### config.mk
export PLATFORM = asap7
export DESIGN_NAME = debounce_bank
export DESIGN_NICKNAME = d
export VERILOG_FILES = /design/src/rtl/debounce_pkg.sv /design/src/rtl/debounce_ch.sv /design/src/rtl/debounce_bank.sv
export SDC_FILE = /design/constraint.sdc
export NUM_CORES = 1
export LEC_CHECK = 0
export BUFFER_PORTS_ARGS = -buffer_cell BUFx4_ASAP7_75t_R
export CAP_MARGIN = 20
export CORE_MARGIN = 1
export CORE_UTILIZATION = 45
export CORNER = TC
export DETAILED_ROUTE_END_ITERATION = 6
export GPL_ROUTABILITY_DRIVEN = 0
export SLEW_MARGIN = 20
export SYNTH_ARGS = -nofsm -noshare
export SYNTH_HDL_FRONTEND = slang
export SYNTH_SLANG_ARGS = --single-unit
### constraint.sdc
# times in ps, capacitances in fF
create_clock -name clk -period 486 [get_ports clk]
set_clock_uncertainty 5 [all_clocks]
set_input_delay 0 -clock clk [delete_from_list [all_inputs] [get_ports clk]]
set_output_delay 0 -clock clk [all_outputs]
set_load 5 [all_outputs]
### src/rtl/debounce_pkg.sv
// Shared types and helpers for the push-button conditioner.
// Used by debounce_ch and debounce_bank.
package debounce_pkg;

  typedef enum logic [1:0] {
    IDLE,
    DB_PRESS,
    HELD,
    DB_RELEASE
  } db_state_e;

  // Bits needed to count 0..max(a,b)-1, never below one.
  function automatic int cnt_width(input int a, input int b);
    int m;
    m = (a > b) ? a : b;
    return (m <= 1) ? 1 : $clog2(m);
  endfunction

endpackage

### src/rtl/debounce_ch.sv
// One button channel: synchroniser, debounce FSM,
// shared dwell counter and registered event pulses.
module debounce_ch
  import debounce_pkg::*;
#(
  parameter int DB_CYCLES   = 5000,
  parameter int LONG_CYCLES = 100000,
  parameter int SYNC_STAGES = 2
) (
  input  logic clk,
  input  logic rst,
  input  logic btn_in,
  output logic btn_level,
  output logic press_pulse,
  output logic release_pulse,
  output logic long_pulse
);

  localparam int CW = cnt_width(DB_CYCLES, LONG_CYCLES);
  localparam logic [CW-1:0] DB_LAST   = CW'(DB_CYCLES - 1);
  localparam logic [CW-1:0] LONG_LAST = CW'(LONG_CYCLES - 1);

  logic [SYNC_STAGES-1:0] sync;
  logic                   s;
  db_state_e              state;
  db_state_e              state_n;
  logic [CW-1:0]          cnt;
  logic [CW-1:0]          cnt_n;
  logic                   long_done;
  logic                   long_done_n;
  logic                   press_n;
  logic                   release_n;
  logic                   long_n;

  always_ff @(posedge clk or posedge rst) begin
    if (rst) sync <= '0;
    else     sync <= {sync[SYNC_STAGES-2:0], btn_in};
  end

  assign s = sync[SYNC_STAGES-1];

  always_comb begin
    state_n     = state;
    cnt_n       = cnt;
    long_done_n = long_done;
    press_n     = 1'b0;
    release_n   = 1'b0;
    long_n      = 1'b0;
    unique case (state)
      IDLE: begin
        cnt_n       = '0;
        long_done_n = 1'b0;
        if (s) state_n = DB_PRESS;
      end
      DB_PRESS: begin
        if (!s) begin
          state_n = IDLE;
        end else if (cnt < DB_LAST) begin
          cnt_n = cnt + 1'b1;
        end else begin
          state_n = HELD;
          cnt_n   = '0;
          press_n = 1'b1;
        end
      end
      HELD: begin
        if (!s) begin
          state_n = DB_RELEASE;
          cnt_n   = '0;
        end else begin
          if (cnt < LONG_LAST) cnt_n = cnt + 1'b1;
          if (cnt == LONG_LAST && !long_done) begin
            long_n      = 1'b1;
            long_done_n = 1'b1;
          end
        end
      end
      DB_RELEASE: begin
        // A bounce back to high resumes the hold; long_done survives it.
        if (s) begin
          state_n = HELD;
          cnt_n   = '0;
        end else if (cnt < DB_LAST) begin
          cnt_n = cnt + 1'b1;
        end else begin
          state_n   = IDLE;
          cnt_n     = '0;
          release_n = 1'b1;
        end
      end
      default: state_n = IDLE;
    endcase
  end

  always_ff @(posedge clk or posedge rst) begin
    if (rst) begin
      state         <= IDLE;
      cnt           <= '0;
      long_done     <= 1'b0;
      btn_level     <= 1'b0;
      press_pulse   <= 1'b0;
      release_pulse <= 1'b0;
      long_pulse    <= 1'b0;
    end else begin
      state         <= state_n;
      cnt           <= cnt_n;
      long_done     <= long_done_n;
      btn_level     <= (state_n == HELD) || (state_n == DB_RELEASE);
      press_pulse   <= press_n;
      release_pulse <= release_n;
      long_pulse    <= long_n;
    end
  end

endmodule

### src/rtl/debounce_bank.sv
// Bank of independent debounced button channels for the
// lock front panel; one debounce_ch per button.
module debounce_bank
  import debounce_pkg::*;
#(
  parameter int N_CH        = 4,
  parameter int DB_CYCLES   = 5000,
  parameter int LONG_CYCLES = 100000,
  parameter int SYNC_STAGES = 2
) (
  input  logic            clk,
  input  logic            rst,
  input  logic [N_CH-1:0] btn_in,
  output logic [N_CH-1:0] btn_level,
  output logic [N_CH-1:0] press_pulse,
  output logic [N_CH-1:0] release_pulse,
  output logic [N_CH-1:0] long_pulse
);

  if (N_CH < 1)        begin : g_bad_nch  $error("N_CH must be >= 1");        end
  if (DB_CYCLES < 1)   begin : g_bad_db   $error("DB_CYCLES must be >= 1");   end
  if (LONG_CYCLES < 1) begin : g_bad_long $error("LONG_CYCLES must be >= 1"); end
  if (SYNC_STAGES < 2) begin : g_bad_sync $error("SYNC_STAGES must be >= 2"); end

  for (genvar i = 0; i < N_CH; i++) begin : g_ch
    debounce_ch #(
      .DB_CYCLES  (DB_CYCLES),
      .LONG_CYCLES(LONG_CYCLES),
      .SYNC_STAGES(SYNC_STAGES)
    ) u_ch (
      .clk          (clk),
      .rst          (rst),
      .btn_in       (btn_in[i]),
      .btn_level    (btn_level[i]),
      .press_pulse  (press_pulse[i]),
      .release_pulse(release_pulse[i]),
      .long_pulse   (long_pulse[i])
    );
  end

endmodule

==> metrics.yaml, run 1 <==
crit_fanout: 6
seq_area_frac_synth_pct: 46.82
dp_cells: 735
tns_ps: 0
core_area_sq_um: 176.5
drive_gt1_share_pct: 24.89
critPathArrivalTime_ps: 450
dieHeight_um: 15.41
finalPower_uw: 366.7
clock_latency_ps: 68
fillers: 941
yosys_warnings: 1
io_pins: 22
antenna_left: 0
htreeDepth: 3
syn2layout_area_growth_pct: 13.42
drc: 0
synth_area_per_cell_sq_um: 0.1469
cts_buffers: 9
hold_slack_ps: 13.52
drt_iter0_markers: 149
rsz0062_at_grt: "false"
worst_pin_slew_ps: 115.2
hpwl_um: 939.3
path_clk_slew_ps: 31
grtUsageTotal_pct: 6.959
finalCritPeriodShare_pct: 83.26
initial_core_util_pct: 45.88
totalWireLength_mm: 1.348
required_ps: 531
synth_area_sq_um: 80.96
setup_viol: 0
ys_types: 33
p_leak_nw: 66.48
wl_per_cell_um: 1.735
fin_area_sq_um: 91.82
setup.worst_path.class: "reg -> reg"
clock_sink_count: 100
synth_seq_cells: 100
viasPerCell: 7.067
port-buffer-count: 21
first_pass_iters: 4
cts_setup_buffers: 0
min_path_type: "in -> async"
grt_max_degree: 79
hold_viol: 0
power-per-cell-area_nw_per_um2: 3993
n_antenna_cell: 0
vias: 5491
ir_drop_v: 0.001406
tritoncts: "done"
overflow: 0
relSlewSlack_pct: 64.01
clockBufferDepth: 2
nNetsFinal: 680
slew_viol_final: 0
synth.area.top_cells: "DFFASRHQNx1, OAI21x1, OR3x1, OA211x2, BUFx2"
synth_top_area_share_pct: 46.82
yosys.area.top_type: "DFFASRHQNx1"
die_area_sq_um: 237.6
status: "completed"
cap_viol_max_count: 0
fin_crit_ps: 404.6
grt_pass1_vias: 4928
root_buffer: "BUFx4"
synthCells: 551
rows: 49
dieWidth_um: 15.41
start_kind: "register"
finalNonFillerCells: 777
placed_area_sq_um: 87.83
end_kind: "register"
max_freq_mhz: 2471
grt_pass1_wl_mm: 2.264
==> worst max-delay path, stage by stage, from the launching register on <==
cell and delay, ps:
DFFASRHQNx1 86, OR5x1 69, OR3x2 51, OR5x1 66, OR5x1 62, NOR3x1 21, OA21x2 26
==> state kept, by name, indices dropped and copies added (netlist names) <==
| name | flops |
|---|---|
| g_ch.u_ch.btn_level | 4 |
| g_ch.u_ch.cnt | 68 |
| g_ch.u_ch.long_done | 4 |
| g_ch.u_ch.long_pulse | 4 |
| g_ch.u_ch.press_pulse | 4 |
| g_ch.u_ch.release_pulse | 4 |
| g_ch.u_ch.state | 4 |
| g_ch.u_ch.sync | 8 |
==> cell type report <==
| cell class | count | area, sq um | area share (%) |
|---|---|---|---|
| Clock buffer | 11 | 1.166 | 1.270 |
| Clock inverter | 5 | 0.4374 | 0.4763 |
| Inverter | 61 | 2.697 | 2.937 |
| Multi-Input combinational cell | 350 | 37.41 | 40.74 |
| Sequential cell | 100 | 37.91 | 41.28 |
| Tap cell | 98 | 2.858 | 3.112 |
| Tie cell | 100 | 4.374 | 4.763 |
| Timing Repair Buffer | 52 | 4.972 | 5.414 |
==> cells in the mapped netlist <==
master       instances
OA22x2               2
AND4x1              14
TIEHIx1              1
AND3x1              21
BUFx6f               1
AO21x1              16
AO221x1              1
XNOR2x2              4
AND5x1               8
OA21x2              21
INVx1               61
AO211x2              3
NOR3x1               4
OR5x1               11
OR4x1               20
AOI21x1             12
OR3x1               44
NAND3x1              1
AOI22x1              3
XOR2x2               3
NAND2x1             23
OA211x2             33
BUFx3                1
OR3x2                1
AND2x2              10
OA31x2               2
OAI21x1             50
BUFx2               37
NOR2x1              13
AOI211x1             8
AO32x1               1
DFFASRHQNx1        100
OR2x2               21
==> path summary, 6_finish.rpt <==
kind,start,to,slack [ps],depth (start not counted)
setup / recovery,g_ch[3].u_ch.cnt[0],g_ch[3].u_ch.cnt[16],81,6
hold reg to reg,g_ch[2].u_ch.sync[0],g_ch[2].u_ch.sync[1],41,1
setup reg to reg,g_ch[3].u_ch.cnt[0],g_ch[3].u_ch.cnt[16],81,6
hold / removal,rst,g_ch[1].u_ch.press_pulse,14,6
max in group asynchronous,rst,g_ch[0].u_ch.cnt[9],304,9
min in group clk,btn_in[0],g_ch[0].u_ch.sync[0],16,6
==> cells in the final DEF (no fill, tap or decap), drive strengths merged <==
cell and instances:
AND2 10, AND3 21, AND4 14, AND5 8
AO21 16, AO211 3, AO221 1, AO32 1
AOI21 12, AOI211 8, AOI22 3, BUF 63
DFFASRHQN 100, INV 66, NAND2 23, NAND3 1
NOR2 13, NOR3 4, OA21 21, OA211 33
OA22 2, OA31 2, OAI21 50, OR2 21
OR3 45, OR4 20, OR5 11, TIEHI 100
XNOR2 4, XOR2 3
==> report_power, final <==
group          internal [mW]  switching (mW)
Clock                 0.0476          0.0841
Sequential             0.160          0.0129
Combinational         0.0280          0.0336
Total                  0.236           0.131
==> repair_timing <==
item	4_1_cts	5_1_grt
hold endpoints to repair	81	22
hold buffers	21	3
gates resized for setup	0	0
==> metrics by stage <==
stage | utilization, % | worst slack [ps]
2_1_floorplan | - | 103.9
3_3_place_gp | 49.77 | 85.98
3_5_place_dp | 49.77 | 83.50
4_1_cts | 51.55 | 83.11
5_1_grt | 52.04 | 70.45
6_report | 52.04 | 81.37
==> layer usage <==
layer	part of all wire, %	wire [um]	vias to the layer above	GRT usage (%)
M1	-	-	2104	-
M2	43	577	3148	16.85
M3	50	674	219	13.78
M4	5.8	78	20	1.875
M5	1.3	18	0	1.508
M6	0	0	0	0
M7	0	0	-	0
==> logic make-up after synthesis <==
group / Yosys count / synth area share [%]
simple gates: 191 / 22.40
compound gates: 152 / 22.42
flops: 100 / 46.82
buf+inv: 100 / 6.915
xor+xnor: 7 / 1.387
other cells: 1 / 0.05402
Note: power is estimated with default switching activity, not from simulation.
==> run 2, diff against run 1 <==
Settings changed: PLACE_DENSITY set to 0.66.
Clock period 486 ps to 370 ps, I/O delays scaled along.
==> run 2 against run 1 <==
  * Cell count rose by 2.3%
  * Combinational power rose by 47%
  * Register-to-register slack got worse by 65 ps
  * Power rose by 35%
  * Sequential cell count did not move
  * Clock power rose by 38%
  * Highest routed layer unchanged
==> metrics.yaml, run 2 (synthesis results as in run 1) <==
htreeDepth: 3
power-per-cell-area_nw_per_um2: 5323
initial_core_util_pct: 45.88
required_ps: 415
rows: 49
dp_cells: 756
largest_register_ffs: 68
grt_pass1_wl_mm: 2.333
setup.worst_path.class: "reg -> reg"
min_path_type: "in -> reg"
p_leak_nw: 69.68
finalNonFillerCells: 795
path_clk_slew_ps: 30
crit_fanout: 6
cts_buffers: 9
finalPower_uw: 496.5
pre_cts_slack_ps: 20.60
hold_viol: 0
viasPerCell: 6.926
port-buffer-count: 21
slew_viol_final: 0
drive_gt1_share_pct: 26.83
n_antenna_cell: 0
ir_drop_v: 0.002160
rsz0062_at_grt: "false"
io_pins: 22
cts_setup_buffers: 0
tritoncts: "done"
wl_per_cell_um: 1.725
antenna_left: 0
vias: 5506
grtUsagem2_pct: 16.52
clock_sink_count: 100
overflow: 0
start_kind: "register"
finalCritPeriodShare_pct: 95.53
clockBufferDepth: 2
relSlewSlack_pct: 50.31
dieWidth_um: 15.41
drt_iter0_markers: 124
critPathMostFrequentCell: "OR5x1"
largest-register: "g_ch.u_ch.cnt"
core_area_sq_um: 176.5
largestRegisters: "g_ch.u_ch.cnt: 68 flops, g_ch.u_ch.sync: 8 flops"
grt_pass1_vias: 5119
critPathArrivalTime_ps: 398
cap_viol_max_count: 0
fin_crit_ps: 353.5
clock_latency_ps: 68
first_pass_iters: 4
worstPathCellList: "OR5x1 > OR3x2 > OR5x1 > OR5x1 > NOR3x1 > OA21x2"
m3_usage_pct: 14.99
worst_pin_slew_ps: 159.0
status: "completed"
slowest_stage: "DFFASRHQNx1"
grt_max_degree: 52
end_kind: "register"
syn2layout_area_growth_pct: 15.20
cp_slowest_stage_delay_ps: 72
tns_ps: 0
worst_slack_ps: 16.55
utilization_pct: 52.85
drc: 0
hpwl_um: 969.9
totalWireLength_mm: 1.371
die_area_sq_um: 237.6
setup_viol: 0
final_cell_mix: "DFFASRHQNx1, TIEHIx1, INVx1, OAI21x1, OR3x1"
use_m4_pct: 2.103
top_usage_layer: "M2"
root_buffer: "BUFx4"
hold_slack_ps: 16.20
grtUsageTotal_pct: 7.166
placed_area_sq_um: 89.84
max_freq_mhz: 2829
fin_area_sq_um: 93.27
dieHeight_um: 15.41
nNetsFinal: 698
[run 2: changes by cell type in the layout (fill, tap and decap cells not counted)]
cell / delta
BUFx10: +1
BUFx16f: -2
BUFx2: -1
BUFx3: +18
BUFx6f: +3
INVx3: -2
INVx4: +1
[run 2: per-layer routing]
metal  wire, um  up-vias
M1            -     2140
M2          557     3166
M3          721      181
M4           76       19
M5           15        0
M6            0        0
M7            0        -
[run 2: final timing paths]
check	startpoint	to	slack, ps	cells past startpoint
max	g_ch[3].u_ch.cnt[4]	g_ch[3].u_ch.cnt[16]	17	6
min	btn_in[3]	g_ch[3].u_ch.sync[0]	16	6
max reg2reg	g_ch[3].u_ch.cnt[4]	g_ch[3].u_ch.cnt[16]	17	6
min reg2reg	g_ch[2].u_ch.sync[0]	g_ch[2].u_ch.sync[1]	40	1
max in group asynchronous	rst	g_ch[2].u_ch.sync[0]	223	6
min in group asynchronous	rst	g_ch[2].u_ch.long_pulse	18	5
[run 2: critical path, delay by kind of cell (launching register included)]
family	cells	cell delay [ps]
AND/OR/NAND/NOR	5	232
flip-flops	1	72
AO/OA/AOI/OAI	1	26
[run 2: layout make-up]
| cell class | instances | area (sq um) |
|---|---|---|
| multi-input combinational | 350 | 37.41 |
| fill | 944 | 83.19 |
| sequential | 100 | 37.91 |
| timing repair buffer | 70 | 6.269 |
| clock buffer | 12 | 1.371 |
| clock inverter | 4 | 0.3791 |
| inverter | 61 | 2.697 |
| tap | 98 | 2.858 |
| tie | 100 | 4.374 |
[run 2: report_power, final]
| group | switching (mW) | leakage (nW) | internal (mW) | total [mW] |
|---|---|---|---|---|
| Combinational | 0.0506 | 52.7 | 0.0404 | 0.0910 |
| Sequential | 0.0128 | 14.8 | 0.211 | 0.223 |
| Clock | 0.109 | 2.15 | 0.0728 | 0.182 |
[run 2: repair_timing]
| item | in CTS | in global routing |
|---|---|---|
| resized for setup | 0 | 0 |
| hold buffers | 22 | 1 |
| endpoints found under the hold margin | 54 | 3 |
==> run 3, diff against run 2 <==
Settings changed: ABC_AREA set to 1, CORE_UTILIZATION 45 to 50, PLACE_DENSITY 0.66 to 0.71.
==> run 3 against run 2 <==
  * The run now ends with negative hold slack unresolved
  * First-iteration DRC count shrank 31%
  * Clock power is essentially flat
  * Count of clock-buffer cells in the layout grew 1
  * Routed wire length grew 23%
  * Global-route usage grew 0.47 points
  * Cell count grew 37%
  * Utilization grew 3.2 points
  * Setup slack gained 39 ps
  * Non-clock buffer count shrank 3
  * Critical path type unchanged
==> metrics.yaml, run 3 <==
fillers: 1194
viasPerCell: 6.343
power_frac_comb_pct: 15.9
drc: 0
synth.area.top_cells: "DFFASRHQNx1, OAI21x1, NAND2x1, NOR2x1, XOR2x2"
final_cell_mix: "OAI21x1, NAND2x1, INVx1, DFFASRHQNx1, TIEHIx1"
wl_per_cell_um: 1.548
root_buffer: "BUFx4"
hpwl_mm: 1.234
synth_top_area_share_pct: 34.46
synth_adder_area_share_pct: 0
swShare_pct: 36.48
die_area_sq_um: 283.4
seq_area_frac_synth_pct: 34.46
yosysMostFrequentCell: "OAI21x1"
crit_fanout: 17
failed_checks: "negative hold slack"
drt_iter0_markers: 85
p_leak_nw: 92.22
dieWidth_um: 16.83
route.m4.wl_um: 96
grt_pass1_vias: 6428
setup_viol: 0
synth_comb_area_leader: "simple AND/OR/NAND/NOR gates"
drive_gt1_share_pct: 18.45
clock_latency_ps: 68
antenna_left: 0
finalCritPeriodShare_pct: 85.01
dp_cells: 1051
setup.worst_path.class: "reg -> reg"
placed_area_sq_um: 117.5
hold_viol: 5
clock_sink_count: 100
clockPowerShare_pct: 39.6
cts_buffers: 9
clockBufferDepth: 2
async_flop_share_pct: 100.0
fin_crit_ps: 314.5
ir_drop_v: 0.002378
vias: 6907
first_pass_iters: 4
n_antenna_cell: 0
critPathArrivalTime_ps: 357
totalWireLength_mm: 1.686
p_sw_uw: 167.5
finalNonFillerCells: 1089
synth.top_cells.by_count: "OAI21x1, NAND2x1, INVx1, DFFASRHQNx1, NOR2x1"
min_path_type: "in -> async"
io_pins: 22
largest_register_ffs: 68
ys_types: 33
yosys.area_share.xor_xnor_pct: 6.414
wl_m2_um: 694
htreeDepth: 3
synth_top_flop_cell: "DFFASRHQNx1"
synth_compound_area_share_pct: 21.06
seqPwrFrac_pct: 44.5
layout_commonest_cell: "OAI21x1"
m3_length_um: 874
required_ps: 413
hold_slack_ps: -0.7695
fin_area_sq_um: 120.8
power.internal_uw: 291.7
reg2reg_depth: 8
synth_seq_cells: 100
grt_pass1_wl_mm: 2.915
power-per-cell-area_nw_per_um2: 3801
yosys.area.top_type: "DFFASRHQNx1"
initial_core_util_pct: 51.00
nNetsFinal: 982
cap_viol_max_count: 0
tns_ps: 0
path_clk_slew_ps: 29
rsz0062_at_grt: "false"
yosys.area_share.simple_pct: 28.60
synth_area_per_cell_sq_um: 0.1304
status: "finished, violations left"
end_kind: "register"
core_area_sq_um: 215.7
grtUsageTotal_pct: 7.637
largest-register: "g_ch.u_ch.cnt"
rows: 54
max_freq_mhz: 3179
largestRegisters: "g_ch.u_ch.cnt: 68 flops, g_ch.u_ch.sync: 8 flops"
overflow: 0
synthCells: 844
port-buffer-count: 21
yosys_warnings: 1
grt_max_degree: 55
tritoncts: "done"
slew_viol_final: 0
worst_pin_slew_ps: 184.3
start_kind: "register"
relSlewSlack_pct: 42.40
dieHeight_um: 16.83
synth_area_sq_um: 110.0
syn2layout_area_growth_pct: 9.819
-- run 3: cell types whose count changed in the layout (fill, tap and decap cells not counted), moves of 10 or more --
| cell | previous run | this run |
|---|---|---|
| OR3x1 | 44 | 7 |
| OA21x2 | 21 | 5 |
| AND2x2 | 10 | 20 |
| NAND3x1 | 1 | 18 |
| NOR2x1 | 13 | 89 |
| XOR2x2 | 3 | 44 |
| OR4x1 | 20 | 1 |
| NAND2x1 | 23 | 126 |
| INVx1 | 60 | 123 |
| OAI21x1 | 50 | 145 |
| AOI21x1 | 12 | 40 |
| OR2x2 | 21 | 1 |
| OA211x2 | 33 | 0 |
| OR5x1 | 11 | 1 |
-- run 3: worst paths after layout --
| check | from | to | slack [ps] |
|---|---|---|---|
| min in group clk | btn_in[0] | g_ch[0].u_ch.sync[0] | 15 |
| worst min register to register | g_ch[2].u_ch.sync[0] | g_ch[2].u_ch.sync[1] | 42 |
| worst min-delay path | rst | g_ch[1].u_ch.release_pulse | -0.8 |
| worst max register to register | g_ch[3].u_ch.cnt[12] | g_ch[3].u_ch.cnt[14] | 55 |
| max in group asynchronous | rst | g_ch[0].u_ch.cnt[8] | 225 |
| worst max-delay path | g_ch[3].u_ch.cnt[12] | g_ch[3].u_ch.cnt[14] | 55 |
-- run 3: per-stage QoR --
step	util (%)	power [mW]	setup WS, ps
2_1_floorplan	-	0.2728	68.44
3_3_place_gp	54.49	0.2799	58.13
3_5_place_dp	54.49	0.2805	53.72
4_1_cts	56.01	0.4637	54.64
5_1_grt	56.01	0.4764	42.97
6_report	56.01	0.4593	55.46
-- run 3: what timing repair did --
item                      4_1_cts  5_1_grt
hold buffers                   22        0
hold endpoints to repair       57        0
resized for setup               0        0
setup buffers                   0        0
-- run 3: area by class of cell --
class / count / area, sq um / share of cell area [%]
clock buffer: 13 / 1.443 / 1.195
clock inverter: 3 / 0.2333 / 0.1931
inverter: 130 / 5.890 / 4.875
multi-input combinational: 568 / 61.69 / 51.06
sequential: 100 / 37.91 / 31.37
tap: 108 / 3.149 / 2.607
tie: 100 / 4.374 / 3.620
timing repair buffer: 67 / 6.138 / 5.080
-- run 3: worst max-delay path, cell delays in order, from the launching register on --
cell         delay [ps]
DFFASRHQNx1          97
NAND2x1              31
OR2x2                27
NOR2x1               16
NAND2x1              17
OAI21x1              11
AO21x1               22
BUFx3                36
OAI21x1              23
-- run 3: power by group through the flow --
stage | Clock (mW) | Sequential [mW] | Combinational, mW
CTS | 0.186 | 0.205 | 0.0732
finish | 0.182 | 0.205 | 0.0731
global route | 0.194 | 0.205 | 0.0776
detailed placement | 0 | 0.211 | 0.0694
global placement | 0 | 0.211 | 0.0690
floorplan | 0 | 0.210 | 0.0626
-- run 3: cells by family (layout without fill, tap and decap cells) --
kind of cell,Yosys count,after routing
other,1,100
flip-flops,100,100
AND/OR/NAND/NOR,323,323
AO/OA/AOI/OAI,201,201
buffers and inverters,175,213
XOR/XNOR,44,44
-- run 3: routing by layer --
layer | track usage (%) | part of all wire [%] | vias to the layer above
M7 | 0 | 0 | -
M6 | 0 | 0 | 0
M5 | 1.205 | 1.2 | 0
M4 | 2.022 | 5.7 | 23
M3 | 15.80 | 52 | 198
M2 | 18.10 | 41 | 3879
M1 | - | - | 2807
